This design was run with modified .lib files in place of the original ASAP7 PDK's. Gate delays, capacitances and power were changed (see the excerpt below), so these are not the results of the original ASAP7. The PDK's .lef, .gds and wire RC files are unchanged.

$ cat config.mk
export PLATFORM = asap7
export DESIGN_NAME = async_fifo_core
export DESIGN_NICKNAME = d
export VERILOG_FILES = /design/src/rtl/async_fifo_core.sv
export SDC_FILE = /design/constraint.sdc
export NUM_CORES = 1
export LEC_CHECK = 0
export BC_NLDM_LIB_FILES = /design/modified/asap7sc7p5t_AO_RVT_FF_nldm_211120.lib /design/modified/asap7sc7p5t_INVBUF_RVT_FF_nldm_220122.lib /design/modified/asap7sc7p5t_OA_RVT_FF_nldm_211120.lib /design/modified/asap7sc7p5t_SIMPLE_RVT_FF_nldm_211120.lib /design/modified/asap7sc7p5t_SEQ_RVT_FF_nldm_220123.lib
export BUFFER_PORTS_ARGS = -buffer_cell BUFx2_ASAP7_75t_R
export CAP_MARGIN = 40
export CORE_ASPECT_RATIO = 1.1
export CORE_MARGIN = 1.5
export CORE_UTILIZATION = 55
export CORNER = BC
export DETAILED_ROUTE_END_ITERATION = 8
export PLACE_DENSITY = 0.87
export SETUP_SLACK_MARGIN = 10.0
export SYNTH_ARGS = -nofsm -noshare
export SYNTH_HDL_FRONTEND = slang
export SYNTH_SLANG_ARGS = --single-unit
$ cat constraint.sdc
# times in ps, capacitances in fF
create_clock -name clk -period 375 [get_ports clk]
set_input_delay 37.5 -clock clk [delete_from_list [all_inputs] [get_ports clk]]
set_output_delay 37.5 -clock clk [all_outputs]
set_load 3 [all_outputs]
$ cat src/rtl/async_fifo_core.sv
// Single-clock FWFT FIFO: zero-cycle read latency, writes dropped when full, reads ignored when empty.
// Define ASYNC_FIFO_ERR_FLAGS_EN to add sticky overflow/underflow outputs.
module async_fifo_core #(
    parameter int DATA_WIDTH = 8,
    parameter int DEPTH      = 8,
    localparam int ADDR      = $clog2(DEPTH)
) (
    input  logic                  clk,
    input  logic                  reset,
    input  logic                  write_en,
    input  logic [DATA_WIDTH-1:0] write_data,
    input  logic                  read_en,
    output logic [DATA_WIDTH-1:0] read_data,
    output logic                  full,
    output logic                  empty,
    output logic [ADDR:0]         count
`ifdef ASYNC_FIFO_ERR_FLAGS_EN
    ,
    output logic                  overflow,
    output logic                  underflow
`endif
);

    // DEPTH is a power of two, so a full count is just the wrap bit set.
    localparam logic [ADDR:0] FULL_CNT = {1'b1, {ADDR{1'b0}}};

    logic [DATA_WIDTH-1:0] mem [DEPTH];
    logic [ADDR:0]         wr_ptr;
    logic [ADDR:0]         rd_ptr;
    logic                  wr_acc;
    logic                  rd_acc;

    assign count     = wr_ptr - rd_ptr;
    assign full      = (count == FULL_CNT);
    assign empty     = (count == '0);
    assign wr_acc    = write_en && !full;
    assign rd_acc    = read_en && !empty;
    assign read_data = empty ? '0 : mem[rd_ptr[ADDR-1:0]];

    always_ff @(posedge clk) begin
        if (reset) begin
            wr_ptr <= '0;
            rd_ptr <= '0;
        end else begin
            if (wr_acc) wr_ptr <= wr_ptr + 1'b1;
            if (rd_acc) rd_ptr <= rd_ptr + 1'b1;
        end
    end

    // Storage is never cleared; the reset edge must not write either.
    always_ff @(posedge clk) begin
        if (!reset && wr_acc) mem[wr_ptr[ADDR-1:0]] <= write_data;
    end

`ifdef ASYNC_FIFO_ERR_FLAGS_EN
    always_ff @(posedge clk) begin
        if (reset) begin
            overflow  <= 1'b0;
            underflow <= 1'b0;
        end else begin
            if (write_en && full)  overflow  <= 1'b1;
            if (read_en && empty)  underflow <= 1'b1;
        end
    end
`endif

endmodule

$ cat asap7_excerpts/config.mk
# Excerpt of asap7/config.mk
# The design's config.mk overrides what is set with ?=.
export DONT_USE_CELLS          = *x1p*_ASAP7* *xp*_ASAP7*
export DONT_USE_CELLS          += SDF* ICG*
export PLACE_DENSITY ?= 0.60
export MIN_ROUTING_LAYER       ?= M2
export MIN_CLK_ROUTING_LAYER   ?= M4
export MAX_ROUTING_LAYER       ?= M7
$ cat asap7_excerpts/tech.lef
# Excerpt of asap7/lef/asap7_tech_1x_201209.lef
LAYER M1
  TYPE ROUTING ;
  DIRECTION VERTICAL ;
  PITCH 0.036 ;
  WIDTH 0.018 ;
END M1
LAYER M2
  TYPE ROUTING ;
  DIRECTION HORIZONTAL ;
  WIDTH 0.018 ;
  PITCH 0.045 0.036 ;
END M2
LAYER M3
  TYPE ROUTING ;
  DIRECTION VERTICAL ;
  PITCH 0.036 ;
  WIDTH 0.018 ;
END M3
LAYER M4
  TYPE ROUTING ;
  DIRECTION HORIZONTAL ;
  PITCH 0.048 ;
  WIDTH 0.024 ;
END M4
LAYER M5
  TYPE ROUTING ;
  DIRECTION VERTICAL ;
  PITCH 0.048 ;
  WIDTH 0.024 ;
END M5
LAYER M6
  TYPE ROUTING ;
  DIRECTION HORIZONTAL ;
  PITCH 0.064 ;
  WIDTH 0.032 ;
END M6
LAYER M7
  TYPE ROUTING ;
  DIRECTION VERTICAL ;
  PITCH 0.064 ;
  WIDTH 0.032 ;
  TYPE ROUTING ;
  DIRECTION VERTICAL ;
END M7
# Excerpt of asap7/lef/asap7sc7p5t_28_R_1x_220121a.lef
SITE asap7sc7p5t
  CLASS CORE ;
  SIZE 0.054 BY 0.270 ;
END asap7sc7p5t
$ cat asap7_excerpts/setRC.tcl
# Excerpt of asap7/setRC.tcl
# kohm/um and fF/um, for estimates until the routed wires are extracted.
set_layer_rc -layer M2 -resistance 4.62311E-02 -capacitance 1.84542E-01
set_layer_rc -layer M3 -resistance 3.63251E-02 -capacitance 1.53955E-01
set_layer_rc -layer M4 -resistance 2.03083E-02 -capacitance 1.89434E-01
set_layer_rc -layer M5 -resistance 1.93005E-02 -capacitance 1.71593E-01
set_layer_rc -layer M6 -resistance 1.18619E-02 -capacitance 1.76146E-01
set_layer_rc -layer M7 -resistance 1.25311E-02 -capacitance 1.47030E-01
set_wire_rc -signal -resistance 3.23151E-02 -capacitance 1.73323E-01
set_wire_rc -clock -resistance 5.13971E-02 -capacitance 1.44549E-01
$ cat asap7_excerpts/modified/cells.lib
/* Modified .lib (not the original ASAP7 values) */
/* An excerpt, not the whole library; the values are the modified ones that the flow read. It holds,
   for a selection of cell families, the type with the most total area after synthesis (run 1). Some
   cells of the worst setup path after layout (run 1) are included. Delay tables are given for some
   arcs of that path, cut to the rows and columns near its slews and loads. Of an arc's conditions,
   only those that set its delay on the path are kept. The other tables are samples, cut to their
   first index points. Units and nominal conditions, the same in each file, are given once.
   Everything else is left out. */
/* /design/modified/asap7sc7p5t_AO_RVT_FF_nldm_211120.lib (modified) */
library (asap7sc7p5t_AO_RVT_FF_nldm_211120) {
  delay_model : table_lookup;
  capacitive_load_unit (1,ff);
  leakage_power_unit : "1pW";
  time_unit : "1ps";
  voltage_unit : "1V";
  nom_voltage : 0.77;
  lu_table_template (delay_template_7x7_x1) {
    variable_1 : input_net_transition;
    variable_2 : total_output_net_capacitance;
  }
  cell (AO211x2_ASAP7_75t_R) {
    area : 0.23328;
    pin (Y) {
      direction : output;
      function : "(A1 * A2) + (B) + (C)";
      max_capacitance : 92.16;
      timing () {
        related_pin : "C";
        timing_sense : positive_unate;
        timing_type : combinational;
        when : "(A1 * !A2 * !B)";
        cell_fall (delay_template_7x7_x1) {
          index_1 ("5, 10, 20");
          index_2 ("11.52, 23.04");
          values ( \
            "34.0974, 49.6366", \
            "35.7559, 51.2443", \
            "38.7356, 54.2782" \
          );
        }
      }
    }
    pin (A1) {
      direction : input;
      capacitance : 1.00903;
    }
    pin (A2) {
      direction : input;
      capacitance : 0.956151;
    }
    pin (B) {
      direction : input;
      capacitance : 0.912822;
    }
    pin (C) {
      direction : input;
      capacitance : 0.953506;
    }
  }
  cell (AO21x2_ASAP7_75t_R) {
    area : 0.10206;
    leakage_power () {
      value : 248.82;
    }
    pin (Y) {
      direction : output;
      function : "(A1 * A2) + (B)";
      max_capacitance : 92.16;
    }
    pin (A1) {
      direction : input;
      capacitance : 0.625831;
    }
    pin (A2) {
      direction : input;
      capacitance : 0.641914;
    }
    pin (B) {
      direction : input;
      capacitance : 0.642169;
    }
  }
}
/* /design/modified/asap7sc7p5t_INVBUF_RVT_FF_nldm_220122.lib (modified) */
library (asap7sc7p5t_INVBUF_RVT_FF_nldm_211120) {
  lu_table_template (delay_template_7x7_x1) {
    variable_1 : input_net_transition;
    variable_2 : total_output_net_capacitance;
  }
  cell (BUFx2_ASAP7_75t_R) {
    area : 0.0729;
    leakage_power () {
      value : 124.379;
    }
    pin (Y) {
      direction : output;
      function : "A";
      max_capacitance : 92.16;
      timing () {
        related_pin : "A";
        timing_sense : positive_unate;
        timing_type : combinational;
        cell_rise (delay_template_7x7_x1) {
          index_1 ("10, 20, 40");
          index_2 ("2.88, 5.76, 11.52");
          values ( \
            "17.0155, 21.2012, 29.115", \
            "19.7882, 23.9633, 31.8759", \
            "23.6477, 27.8365, 35.8246" \
          );
        }
      }
    }
    pin (A) {
      direction : input;
      capacitance : 0.41547;
    }
  }
  cell (INVx1_ASAP7_75t_R) {
    area : 0.04374;
    leakage_power () {
      value : 47.2935;
    }
    pin (Y) {
      direction : output;
      function : "!A";
      max_capacitance : 46.08;
      timing () {
        related_pin : "A";
        timing_sense : negative_unate;
        timing_type : combinational;
        cell_rise (delay_template_7x7_x1) {
          index_1 ("20, 40");
          index_2 ("0.72, 1.44, 2.88");
          values ( \
            "9.64184, 12.8256, 17.8425", \
            "12.8567, 17.0787, 23.7992" \
          );
        }
      }
    }
    pin (A) {
      direction : input;
      capacitance : 0.704227;
    }
  }
}
/* /design/modified/asap7sc7p5t_OA_RVT_FF_nldm_211120.lib (modified) */
library (asap7sc7p5t_OA_RVT_FF_nldm_211120) {
  lu_table_template (delay_template_7x7_x1) {
    variable_1 : input_net_transition;
    variable_2 : total_output_net_capacitance;
  }
  power_lut_template (power_template_7x7_x1) {
    variable_1 : input_transition_time;
    variable_2 : total_output_net_capacitance;
  }
  cell (OA21x2_ASAP7_75t_R) {
    area : 0.10206;
    leakage_power () {
      value : 155.095;
    }
    pin (Y) {
      direction : output;
      function : "(A1 * B) + (A2 * B)";
      max_capacitance : 92.16;
      timing () {
        related_pin : "A1";
        timing_sense : positive_unate;
        timing_type : combinational;
        cell_rise (delay_template_7x7_x1) {
          index_1 ("5, 10, 20");
          index_2 ("1.44, 2.88, 5.76");
          values ( \
            "17.3581, 20.1666, 24.9774", \
            "18.9801, 21.7892, 26.5962", \
            "22.0898, 24.87, 29.6672" \
          );
        }
      }
      internal_power () {
        related_pin : "B";
        when : "(!A1 * A2)";
        rise_power (power_template_7x7_x1) {
          index_1 ("5, 10, 20");
          index_2 ("1.44, 2.88");
          values ( \
            "0.256476, 0.268345", \
            "0.249507, 0.260588", \
            "0.243889, 0.251819" \
          );
        }
      }
    }
    pin (A1) {
      direction : input;
      capacitance : 0.476135;
    }
    pin (A2) {
      direction : input;
      capacitance : 0.499337;
    }
    pin (B) {
      direction : input;
      capacitance : 0.489967;
    }
  }
}
/* /design/modified/asap7sc7p5t_SIMPLE_RVT_FF_nldm_211120.lib (modified) */
library (asap7sc7p5t_SIMPLE_RVT_FF_nldm_250407) {
  lu_table_template (delay_template_7x7) {
    variable_1 : input_net_transition;
    variable_2 : total_output_net_capacitance;
  }
  power_lut_template (power_template_7x7) {
    variable_1 : input_transition_time;
    variable_2 : total_output_net_capacitance;
  }
  cell (AND3x1_ASAP7_75t_R) {
    area : 0.08748;
    cell_leakage_power : 96.0786;
    leakage_power () {
      value : 96.0786;
    }
    pin (Y) {
      direction : output;
      function : "(A * B * C)";
      max_capacitance : 46.08;
      timing () {
        related_pin : "A";
        timing_sense : positive_unate;
        timing_type : combinational;
        cell_rise (delay_template_7x7) {
          index_1 ("5, 10, 20");
          index_2 ("0.72, 1.44, 2.88");
          values ( \
            "11.2241, 13.0483, 16.1632", \
            "12.1189, 13.9329, 17.043", \
            "13.8926, 15.7162, 18.8361" \
          );
        }
      }
    }
    pin (A) {
      direction : input;
      capacitance : 0.666388;
    }
    pin (B) {
      direction : input;
      capacitance : 0.624696;
    }
    pin (C) {
      direction : input;
      capacitance : 0.658325;
    }
  }
  cell (FAx1_ASAP7_75t_R) {
    area : 0.20412;
    cell_leakage_power : 282.134;
    leakage_power () {
      value : 282.134;
    }
    pin (CON) {
      direction : output;
      function : "(!A * !B) + (!A * !CI) + (!B * !CI)";
      max_capacitance : 46.08;
      timing () {
        related_pin : "A";
        timing_sense : negative_unate;
        timing_type : combinational;
        when : "(B * !CI)";
        cell_rise (delay_template_7x7) {
          index_1 ("20, 40, 80");
          index_2 ("0.72, 1.44, 2.88");
          values ( \
            "17.699, 21.4535, 28.8961", \
            "21.4224, 25.7334, 33.6318", \
            "26.7994, 31.9561, 41.2368" \
          );
        }
      }
    }
    pin (SN) {
      direction : output;
      function : "(A * B * !CI) + (A * !B * CI) + (!A * B * CI) + (!A * !B * !CI)";
      max_capacitance : 46.08;
    }
    pin (A) {
      direction : input;
      capacitance : 2.08415;
    }
    pin (B) {
      direction : input;
      capacitance : 2.28682;
    }
    pin (CI) {
      direction : input;
      capacitance : 1.68432;
    }
  }
  cell (NAND2x1_ASAP7_75t_R) {
    area : 0.08748;
    cell_leakage_power : 132.171;
    leakage_power () {
      value : 132.171;
    }
    pin (Y) {
      direction : output;
      function : "(!A) + (!B)";
      max_capacitance : 46.08;
      timing () {
        related_pin : "A";
        timing_sense : negative_unate;
        timing_type : combinational;
        cell_rise (delay_template_7x7) {
          index_1 ("5, 10");
          index_2 ("0.72, 1.44");
          values ( \
            "5.27336, 6.6349", \
            "6.38791, 7.75758" \
          );
        }
      }
      internal_power () {
        related_pin : "B";
        rise_power (power_template_7x7) {
          index_1 ("5, 10");
          index_2 ("0.72, 1.44, 2.88");
          values ( \
            "0.354819, 0.387932, 0.418229", \
            "0.323616, 0.352345, 0.38576" \
          );
        }
      }
    }
    pin (A) {
      direction : input;
      capacitance : 0.820025;
    }
    pin (B) {
      direction : input;
      capacitance : 0.821218;
    }
  }
  cell (NOR2x1_ASAP7_75t_R) {
    area : 0.08748;
    cell_leakage_power : 61.011;
    leakage_power () {
      value : 61.011;
    }
    pin (Y) {
      direction : output;
      function : "(!A * !B)";
      max_capacitance : 46.08;
      timing () {
        related_pin : "A";
        timing_sense : negative_unate;
        timing_type : combinational;
        cell_rise (delay_template_7x7) {
          index_1 ("5, 10");
          index_2 ("0.72, 1.44, 2.88");
          values ( \
            "7.89409, 10.0919, 14.3906", \
            "9.31204, 11.58, 15.9002" \
          );
        }
      }
    }
    pin (A) {
      direction : input;
      capacitance : 0.91513;
    }
    pin (B) {
      direction : input;
      capacitance : 0.92752;
    }
  }
  cell (OR3x1_ASAP7_75t_R) {
    area : 0.08748;
    cell_leakage_power : 136.877;
    leakage_power () {
      value : 136.877;
    }
    pin (Y) {
      direction : output;
      function : "(A) + (B) + (C)";
      max_capacitance : 46.08;
      timing () {
        related_pin : "B";
        timing_sense : positive_unate;
        timing_type : combinational;
        cell_fall (delay_template_7x7) {
          index_1 ("10, 20, 40");
          index_2 ("0.72, 1.44");
          values ( \
            "16.2198, 18.2661", \
            "17.9798, 20.0244", \
            "20.79, 22.9018" \
          );
        }
      }
    }
    pin (A) {
      direction : input;
      capacitance : 0.45105;
    }
    pin (B) {
      direction : input;
      capacitance : 0.423099;
    }
    pin (C) {
      direction : input;
      capacitance : 0.445925;
    }
  }
  cell (XNOR2x2_ASAP7_75t_R) {
    area : 0.16038;
    cell_leakage_power : 216.111;
    leakage_power () {
      value : 216.111;
    }
    pin (Y) {
      direction : output;
      function : "(A * B) + (!A * !B)";
      max_capacitance : 92.16;
      timing () {
        related_pin : "B";
        timing_sense : non_unate;
        timing_type : combinational;
        cell_rise (delay_template_7x7) {
          index_1 ("20, 40");
          index_2 ("1.44, 2.88");
          values ( \
            "26.8205, 29.3117", \
            "30.7824, 33.2761" \
          );
        }
      }
    }
    pin (A) {
      direction : input;
      capacitance : 0.876614;
    }
    pin (B) {
      direction : input;
      capacitance : 0.821615;
    }
  }
}
/* /design/modified/asap7sc7p5t_SEQ_RVT_FF_nldm_220123.lib (modified) */
library (asap7sc7p5t_SEQ_RVT_FF_nldm_220123) {
  lu_table_template (delay_template_7x7) {
    variable_1 : input_net_transition;
    variable_2 : total_output_net_capacitance;
  }
  power_lut_template (passive_power_template_7x1) {
    variable_1 : input_transition_time;
  }
  cell (DFFHQNx1_ASAP7_75t_R) {
    area : 0.2916;
    leakage_power () {
      value : 236.596;
    }
    pin (QN) {
      direction : output;
      function : "IQN";
      max_capacitance : 46.08;
      timing () {
        related_pin : "CLK";
        timing_sense : non_unate;
        timing_type : rising_edge;
        cell_rise (delay_template_7x7) {
          index_1 ("20, 40");
          index_2 ("5.76, 11.52");
          values ( \
            "41.2837, 53.0919", \
            "44.0283, 55.8363" \
          );
        }
      }
    }
    pin (CLK) {
      direction : input;
      capacitance : 0.412388;
      internal_power () {
        when : "(!D * !QN)";
        fall_power (passive_power_template_7x1) {
          index_1 ("5, 10, 20");
          values ( \
            "1.35768, 1.34673, 1.33697" \
          );
        }
      }
    }
    pin (D) {
      direction : input;
      capacitance : 0.490866;
    }
    ff (IQN,IQNN) {
      clocked_on : "CLK";
      next_state : "!D";
    }
  }
}
# results with the modified .lib
== Use of the excerpt's cells after synthesis (run 1) ==
{| class="wikitable"
|+ Instances and area
! cell !! count !! area (um^2)
|-
| DFFHQNx1 || 75 || 21.870
|-
| NAND2x1 || 94 || 8.223
|-
| OA21x2 || 67 || 6.838
|-
| INVx1 || 44 || 1.925
|-
| OR3x1 || 18 || 1.575
|-
| AND3x1 || 15 || 1.312
|-
| BUFx2 || 17 || 1.239
|-
| AO21x2 || 8 || 0.816
|-
| XNOR2x2 || 4 || 0.642
|-
| NOR2x1 || 4 || 0.350
|-
| AO211x2 || 1 || 0.233
|-
| FAx1 || 1 || 0.204
|-
| other types (19) || 80 || 9.681
|-
| all cells || 428 || 54.908
|}

== Slew, load and delay along the final worst setup path (run 1) ==
With extracted wires. A load is pins plus wire; the timer also models wire resistance, so a delay can differ from the table's value at that load.

* Kind: register -> output
* Clock arrival at the launching flip-flop: 42.5 ps

{| class="wikitable"
|+ Arc by arc
! cell !! pins !! transitions !! input wire delay (ps) !! slew at the input (ps) !! fanout !! output load (fF) !! cell delay (ps)
|-
| DFFHQNx1 || CLK->QN || rise->rise || 0.0 || 22.0 || 18 || 10.89 || 51.1
|-
| INVx1 || A->Y || rise->fall || 1.9 || 55.8 || 5 || 4.87 || 30.4
|-
| FAx1 || A->CON || fall->rise || 0.3 || 41.7 || 1 || 0.91 || 22.8
|-
| XNOR2x2 || B->Y || rise->rise || 0.1 || 30.7 || 1 || 0.88 || 27.9
|-
| XNOR2x2 || B->Y || rise->fall || 0.1 || 8.4 || 3 || 3.61 || 31.8
|-
| OR3x1 || B->Y || fall->fall || 0.3 || 16.2 || 1 || 1.08 || 18.3
|-
| AO211x2 || C->Y || fall->fall || 0.1 || 8.3 || 13 || 11.56 || 34.3
|-
| INVx1 || A->Y || fall->rise || 1.0 || 39.7 || 1 || 0.58 || 11.9
|-
| BUFx2 || A->Y || rise->rise || 0.1 || 13.9 || 1 || 3.25 || 18.5
|}

* Arrival: 293.7 ps
* Required time: 337.5 ps
* Slack: 43.8 ps

# results with the modified .lib
==> results_dict.tcl, run 1 <==
set metrics [dict create \
    via_per_inst 6.971 \
    rsz0062_at_grt "no" \
    place_congestion 0.5395 \
    skew_ps 3.246 \
    ys_seq_area_share_pct 39.83 \
    area_delta_synth_final_pct 5.258 \
    fin_ws_ps 43.85 \
    fillCellCount 504 \
    wire_per_inst_um 1.863 \
    yosysWarnings 1 \
    grt_max_degree 65 \
    synthArstFlopShare_pct 0 \
    setup-tns-final_ps 0 \
    hold_viol 0 \
    min_period_over_period_pct 88.31 \
    layout_commonest_cell "NAND2x1" \
    whs_ps 19.35 \
    clkSinkCount 75 \
    synth.ff_latch_count 75 \
    fp-row-count 38 \
    pre_cts_ws_ps 93.95 \
    drc 0 \
    slew_violations 0 \
    cts_buffer_depth 2 \
    cp-start-kind "flip-flop" \
    drive_gt1_share_pct 36.96 \
    port_buffers 25 \
    diodes 0 \
    die-height_um 13.48 \
    synthCells 428 \
    die_width_um 12.53 \
    antenna_left 0 \
    core_um2 97.51 \
    stdcell_count 517 \
    synth-main-ff-cell "DFFHQNx1" \
    finalSetupViolations 0 \
    syn-cell-area_um2 54.91 \
    syn_avg_cell_area_um2 0.1283 \
    cp.arrival_ps 294 \
    syn_nets 441 \
    die_area_um2 168.8 \
    max_cap_viol_count 0 \
    final_cell_mix "94 x NAND2x1, 75 x DFFHQNx1, 67 x OA21x2" \
    critPathMaxFanout 18 \
    outcome "completed" \
    relSlewSlack_pct 60.64 \
    power_frac_seq_pct 54.0 \
    cts_made_buffers 9 \
    drt_wl_total_um 963 \
    cts_tree "done" \
    switching_share_pct 21.93 \
    dp_cells 502 \
    drt_iter0_drc 112 \
    worstHoldPathType "in -> reg" \
    worst_slew_pin_slew_ps 126.0 \
    final_core_util_pct 59.27 \
    power_density_nw_per_um2 28080 \
    clkLatencyLatePin_ps 43 \
    max_stage_delay_ps 51 \
    p_comb_share_pct 34.7 \
    fin_nets 450 \
    io_pins 26 \
    path_class "reg -> out" \
    path_cells "INVx1, FAx1, XNOR2x2, XNOR2x2, OR3x1, AO211x2, INVx1, BUFx2" \
    hold_buffers 0 \
    critPathSlowestCell "DFFHQNx1" \
    ir_worst_vdd_mv 6.613 \
    synthDistinctLibCells 31 \
    postCtsSetupBuffers 0 \
    period_needed_ps 331.2 \
    cts_resized 0 \
    p_int_mw 1.267 \
    clk_pin_slew_ps 24 \
    multi_input_area_um2 28.12 \
    dr.pass1.iters 3 \
    gr-total-overflow 0 \
    clock-root-buffer "BUFx2" \
    track_usage_pct 7.193 \
    p_leak_nw 58.29 \
    grt_pass1_vias 3384 \
    seq_area_um2 21.87 \
    netSwitchingPower_uw 355.8 \
    end_kind "output pin" \
    fmax_ghz 3.020 \
    start_util_pct 56.31 \
    critPathRequiredTime_ps 338 \
    dpl.hpwl_um 658.8 \
    p_clk_share_pct 11.2 \
    grt_first_pass_wirelength_um 1581 \
    ctsHtreeMaxLevel 3 \
    num_vias 3604 \
]
[power groups by stage]
stage                     registers [mW]  logic, mW  clock network, mW
after global routing               0.882      0.587              0.193
after floorplan                    0.891      0.509                  0
after global placement             0.901      0.557                  0
after detailed placement           0.903      0.563                  0
after CTS                          0.877      0.565              0.184
final                              0.877      0.564              0.182
[per-layer routing]
| layer | vias to the layer above | wire [um] | GRT usage, % |
|---|---|---|---|
| M1 | 1458 | - | - |
| M2 | 1949 | 390 | 17.04 |
| M3 | 179 | 461 | 14.05 |
| M4 | 18 | 96 | 2.143 |
| M5 | 0 | 15 | 1.844 |
| M6 | 0 | 0 | 0 |
| M7 | - | 0 | 0 |
[cells by family (layout without fill, tap and decap cells)]
kind of cell             after synthesis  after routing  share of synthesized area [%]
AO/OA/AOI/OAI                        117            117                          22.97
XOR/XNOR                               7              7                          2.045
adder cells (fa/ha/maj)                1              1                         0.3717
buffers and inverters                 74             87                          8.948
flip-flops                            75             75                          39.83
AND/OR/NAND/NOR                      154            154                          25.84
[cell usage after synthesis, types with 2 or more instances]
master | count | area (um2)
AND3x1 | 15 | 1.312
OA21x2 | 67 | 6.838
BUFx6f | 8 | 1.166
AND4x1 | 2 | 0.2041
BUFx2 | 17 | 1.239
INVx1 | 44 | 1.925
NOR2x1 | 4 | 0.3499
AO21x1 | 6 | 0.5249
AND2x2 | 3 | 0.2624
DFFHQNx1 | 75 | 21.87
OR4x1 | 5 | 0.5103
OR5x1 | 8 | 0.9331
BUFx3 | 2 | 0.1750
AO21x2 | 8 | 0.8165
XNOR2x2 | 4 | 0.6415
OR3x1 | 18 | 1.575
XOR2x2 | 3 | 0.4811
NAND2x1 | 94 | 8.223
NOR3x1 | 2 | 0.3208
OA211x2 | 32 | 3.732
[through the flow]
stage	power, mW	area, um2
6_report	1.623	57.80
3_3_place_gp	1.459	56.19
4_1_cts	1.626	57.80
2_1_floorplan	1.399	54.91
3_5_place_dp	1.465	56.19
5_1_grt	1.663	57.80
[critical path, delay by kind of cell (launching register included)]
kind            cells  cell delay, ps
buf+inv             3              61
xor+xnor            2              60
flops               1              51
compound gates      1              34
fa+ha+maj           1              23
simple gates        1              18
[layout make-up]
cell class,count,area share (%)
multi-input cells,279,48.66
flip-flops and latches,75,37.84
clock buffers,12,2.447
well taps,76,3.835
clock inverters,3,0.3280
inverters,46,3.582
repair buffers,26,3.305
[path summary, 6_finish.rpt]
check / startpoint / end / slack [ps] / cells after the start
setup / recovery: wr_ptr[1] / empty / 44 / 8
hold / removal: write_data[1] / mem[4][1] / 19 / 2
setup reg to reg: wr_ptr[1] / rd_ptr[3] / 102 / 9
hold reg to reg: mem[2][0] / mem[2][0] / 35 / 2
[state kept, by name, indices dropped and copies added (netlist names), named ones only]
register and cells:
mem 64, rd_ptr 4, wr_ptr 4
(Power assumes the default switching activity.)
==> inputs of run 2 (changes only) <==
- HOLD_SLACK_MARGIN: unset -> 8.0
- clock period: 375 -> 415 ps (I/O delays scaled with it)
# results with the modified .lib
==> run 2 against run 1 <==
  * Global-route usage barely moved
  * Total power fell by 9.2%
  * Sequential share of layout area fell by 0.067 points
  * Via count rose by 0.33%
  * Clock skew rose by 0.55 ps
  * Critical path type unchanged
  * Die area did not move
==> results_dict.tcl, run 2 (synthesis gave the netlist of run 1 again) <==
set metrics [dict create \
    io_pins 26 \
    end_kind "output pin" \
    cts_tree "done" \
    dr.pass1.iters 3 \
    final_cell_mix "94 x NAND2x1, 75 x DFFHQNx1, 67 x OA21x2" \
    largest_reg_flops 64 \
    max_cap_viol_count 0 \
    via_per_inst 6.981 \
    critPathMaxFanout 18 \
    num_vias 3616 \
    postCtsSetupBuffers 0 \
    cts_buffer_depth 2 \
    fp-row-count 38 \
    drc 0 \
    start_util_pct 56.31 \
    cp-start-kind "flip-flop" \
    path_cells "INVx1, FAx1, XNOR2x2, XNOR2x2, OR3x1, AO211x2, AND3x1, BUFx2" \
    critical-path-top-cell-by-count "XNOR2x2" \
    port_buffers 25 \
    ctsHtreeMaxLevel 3 \
    grt_first_pass_wirelength_um 1564 \
    skew_ps 3.791 \
    stdcell_count 518 \
    clock-root-buffer "BUFx2" \
    dpl.hpwl_um 651.1 \
    power_mw 1.474 \
    setup-tns-final_ps 0 \
    p_leak_nw 58.41 \
    rsz0062_at_grt "no" \
    critPathSlowestCell "DFFHQNx1" \
    finalSetupViolations 0 \
    worst_slew_pin_slew_ps 120.4 \
    die_area_um2 168.8 \
    ir_worst_vdd_mv 6.459 \
    wire_per_inst_um 1.861 \
    fin_ws_ps 78.76 \
    min_period_over_period_pct 81.02 \
    worstHoldPathType "in -> reg" \
    outcome "completed" \
    core_um2 97.51 \
    die_width_um 12.53 \
    cts_resized 0 \
    power_density_nw_per_um2 25460 \
    drt_iter0_drc 99 \
    layout_commonest_cell "NAND2x1" \
    fmax_ghz 2.974 \
    cts_made_buffers 9 \
    fin_nets 450 \
    critPathRequiredTime_ps 374 \
    place_congestion 0.5475 \
    clkSinkCount 75 \
    relSlewSlack_pct 62.38 \
    diodes 0 \
    grt_pass1_vias 3226 \
    clk_pin_slew_ps 26 \
    drive_gt1_share_pct 37.10 \
    max_stage_delay_ps 52 \
    grt_max_degree 65 \
    dp_cells 502 \
    gr-total-overflow 0 \
    hold_viol 0 \
    cp.arrival_ps 295 \
    drt_wl_total_um 964 \
    die-height_um 13.48 \
    period_needed_ps 336.2 \
    clkLatencyLatePin_ps 43 \
    track_usage_pct 7.152 \
    area_delta_synth_final_pct 5.444 \
    hold_buffers 0 \
    antenna_left 0 \
    slew_violations 0 \
    path_class "reg -> out" \
    pre_cts_ws_ps 129.7 \
]
[run 2: power by group]
group,internal [mW],switching (mW)
Clock,0.0874,0.0865
Combinational,0.320,0.188
Sequential,0.742,0.0509
Total,1.15,0.325
[run 2: worst max-delay path, delay by kind of cell (launching register included)]
family                   cells  cell delay [ps]
XOR/XNOR                     2               60
flip-flops                   1               52
buffers and inverters        2               46
AO/OA/AOI/OAI                1               34
AND/OR/NAND/NOR              2               31
adder cells (fa/ha/maj)      1               24
[run 2: per-layer routing]
metal | track usage (%) | routed length [um] | up-vias | part of all wire, %
M1 | - | - | 1459 | -
M4 | 2.480 | 103 | 17 | 11
M5 | 1.334 | 13 | 0 | 1.3
M7 | 0 | 0 | - | 0
M3 | 13.96 | 462 | 200 | 48
M2 | 17.09 | 385 | 1940 | 40
M6 | 0 | 0 | 0 | 0
[run 2: layout make-up]
cell class                      instances  area, um2
Fill cell                             476      39.61
Timing Repair Buffer                   26      1.910
Multi-Input combinational cell        279      28.12
Sequential cell                        75      21.87
Tap cell                               76      2.216
Clock buffer                           12      1.414
Inverter                               46      2.070
Clock inverter                          4     0.2916
[run 2: path summary, 6_finish.rpt]
path	from	to	slack, ps	cells past startpoint
max	wr_ptr[1]	read_data[4]	79	8
min	write_data[1]	mem[4][1]	22	2
max reg2reg	wr_ptr[1]	rd_ptr[3]	140	9
min reg2reg	mem[6][0]	mem[6][0]	35	2
[run 2: metrics by stage]
stage / hold WS [ps] / cell area [um2] / util, %
2_1_floorplan: 33.85 / 54.91 / -
5_1_grt: 20.31 / 57.90 / 59.38
3_3_place_gp: 34.46 / 56.19 / 57.63
6_report: 22.49 / 57.90 / 59.38
3_5_place_dp: 34.40 / 56.19 / 57.63
4_1_cts: 22.25 / 57.90 / 59.38
==> inputs of run 3 (changes only) <==
- PLACE_DENSITY: 0.87 -> 0.9
- clock period: 415 -> 290 ps (I/O delays scaled with it)
# results with the modified .lib
==> run 3 against run 2 <==
  * Sequential cell count did not move
  * Register-to-register slack got worse by 100 ps
  * Final cell count rose by 2.9%
  * Utilization rose by 1.8 points
  * Worst setup slack got worse by 61 ps
  * Clock-buffer cell count did not move
  * Sequential power rose by 42%
  * Total power rose by 48%
  * First-iteration DRC count rose by 53%
  * Critical path type unchanged
  * Largest cell class unchanged
  * Highest routed layer unchanged
==> results_dict.tcl, run 3 (synthesis gave the netlist of run 1 again) <==
set metrics [dict create \
    outcome "completed" \
    p_clk_share_pct 11.4 \
    setup-tns-final_ps 0 \
    dp_cells 505 \
    dr.pass1.iters 6 \
    cp_top_family "XOR/XNOR gates" \
    use_m2_pct 17.56 \
    start_util_pct 56.31 \
    fmax_ghz 3.676 \
    dpl.hpwl_um 657 \
    drt_iter0_drc 151 \
    power_density_nw_per_um2 36500 \
    cts_tree "done" \
    wire_per_inst_um 1.981 \
    place_congestion 0.5367 \
    final_cell_mix "93 x NAND2x1, 73 x DFFHQNx1, 67 x OA21x2" \
    cp.depth 9 \
    gr-total-overflow 0 \
    layout_commonest_cell "NAND2x1" \
    drive_gt1_share_pct 40.04 \
    critPathMaxFanout 5 \
    grt_pass1_vias 3449 \
    cp-start-kind "flip-flop" \
    path_class "reg -> out" \
    ctsHtreeMaxLevel 3 \
    finalInstanceArea_um2 59.65 \
    ir_worst_vdd_mv 10.68 \
    max_stage_delay_ps 37 \
    area_delta_synth_final_pct 8.630 \
    clkSinkCount 75 \
    path_buf_inv 2 \
    critPathRequiredTime_ps 261 \
    num_vias 3868 \
    worst_slew_pin_slew_ps 98.53 \
    die-height_um 13.48 \
    r2r-start "rd_ptr[0]" \
    min_period_over_period_pct 93.81 \
    p_leak_nw 60.84 \
    port_buffers 25 \
    grt_first_pass_wirelength_um 1667 \
    clk_pin_slew_ps 25 \
    period_needed_ps 272.0 \
    slew_violations 0 \
    power_frac_seq_pct 51.8 \
    antenna_left 0 \
    clock-root-buffer "BUFx2" \
    critPathSlowestCell "DFFHQNx2" \
    relSlewSlack_pct 69.21 \
    rsz0062_at_grt "yes" \
    r2r_end "rd_ptr[3]" \
    cp-endpoint "read_data[0]" \
    p_int_mw 1.691 \
    r2r_slack_ps 37 \
    drt_wl_total_um 1056 \
    finalSetupViolations 0 \
    startpoint "rd_ptr[0]" \
    via_per_inst 7.257 \
    largest_reg_flops 64 \
    path_cells "INVx4, NAND2x2, FAx1, XNOR2x2, XNOR2x2, OR3x1, AO211x2, AND3x1, BUFx6f" \
    r2r_cells 12 \
    power_mw 2.177 \
    globalRoutem4Util_pct 2.552 \
    stdcell_count 533 \
    die_area_um2 168.8 \
    core_um2 97.51 \
    max_cap_viol_count 0 \
    worstHoldPathType "in -> reg" \
    netSwitchingPower_uw 486.1 \
    fp-row-count 38 \
    cts_buffer_depth 2 \
    clkLatencyLatePin_ps 44 \
    end_kind "output pin" \
    cts_made_buffers 9 \
    dpl_cell_area_um2 56.51 \
    die_width_um 12.53 \
    p_comb_share_pct 36.7 \
    fin_nets 466 \
    diodes 0 \
    hold_viol 0 \
    drc 0 \
    fillCellCount 462 \
    track_usage_pct 7.737 \
    skew_ps 3.851 \
    critical-path-top-cell-by-count "XNOR2x2" \
    grt_use_m3_pct 15.31 \
    switching_share_pct 22.33 \
    grt-busiest-layer "M2" \
    grt_max_degree 65 \
    cp.arrival_ps 243 \
    io_pins 26 \
]
## run 3: how the worst min path moves through the flow
stage,start,endpoint,cells after the start
final,write_data[2],mem[0][2],2
after global routing,write_data[2],mem[7][2],2
after CTS,write_data[0],mem[5][0],2
after detailed placement,mem[2][0],mem[2][0],2
after global placement,mem[7][1],mem[7][1],2
after floorplan,mem[2][5],mem[2][5],2
## run 3: power by group through the flow
| stage | clock network [mW] | logic [mW] | registers [mW] |
|---|---|---|---|
| after global routing | 0.259 | 0.830 | 1.13 |
| final | 0.249 | 0.800 | 1.13 |
| after global placement | 0 | 0.731 | 1.16 |
| after CTS | 0.247 | 0.767 | 1.13 |
| after detailed placement | 0 | 0.738 | 1.16 |
| after floorplan | 0 | 0.658 | 1.15 |
## run 3: through the flow
stage / hold WS [ps] / util [%] / worst slack, ps
after floorplan: 33.85 / - / 40.25
after global placement: 34.52 / 57.95 / 51.67
after detailed placement: 34.42 / 57.95 / 48.64
after CTS: 8.787 / 60.20 / 14.69
after global routing: 8.903 / 61.17 / 8.898
final: 11.96 / 61.17 / 17.96
## run 3: cell type report
| cell class | instances | area [um2] | area share (%) |
|---|---|---|---|
| Multi-Input combinational cell | 280 | 28.42 | 47.64 |
| Sequential cell | 75 | 21.90 | 36.71 |
| Timing Repair Buffer | 41 | 3.368 | 5.647 |
| Tap cell | 76 | 2.216 | 3.715 |
| Inverter | 46 | 2.085 | 3.495 |
| Clock buffer | 12 | 1.414 | 2.371 |
| Clock inverter | 3 | 0.2479 | 0.4155 |
## run 3: worst register-to-register path, stage delays in order, from the launching register on
cell,delay (ps)
DFFHQNx2,37
INVx4,8
NAND2x2,5
FAx1,16
XNOR2x2,28
XNOR2x2,28
OR3x1,22
AO211x2,26
BUFx3,17
BUFx3,16
AND4x1,12
XNOR2x2,22
AND2x2,10
## run 3: per-layer routing
layer	wire [um]	share of wire [%]	vias up
M1	-	-	1493
M2	394	37	2093
M3	524	50	255
M4	114	11	27
M5	23	2.2	0
M6	0	0	0
M7	0	0	-
## run 3: timing repair
item                       4_1_cts  5_1_grt
pin swaps                        3        6
gates resized for setup          2        9
setup endpoints to repair        9       10
hold buffers                     0        7
hold endpoints to repair         0       30
cloned                           1        0
setup buffers                    3        2
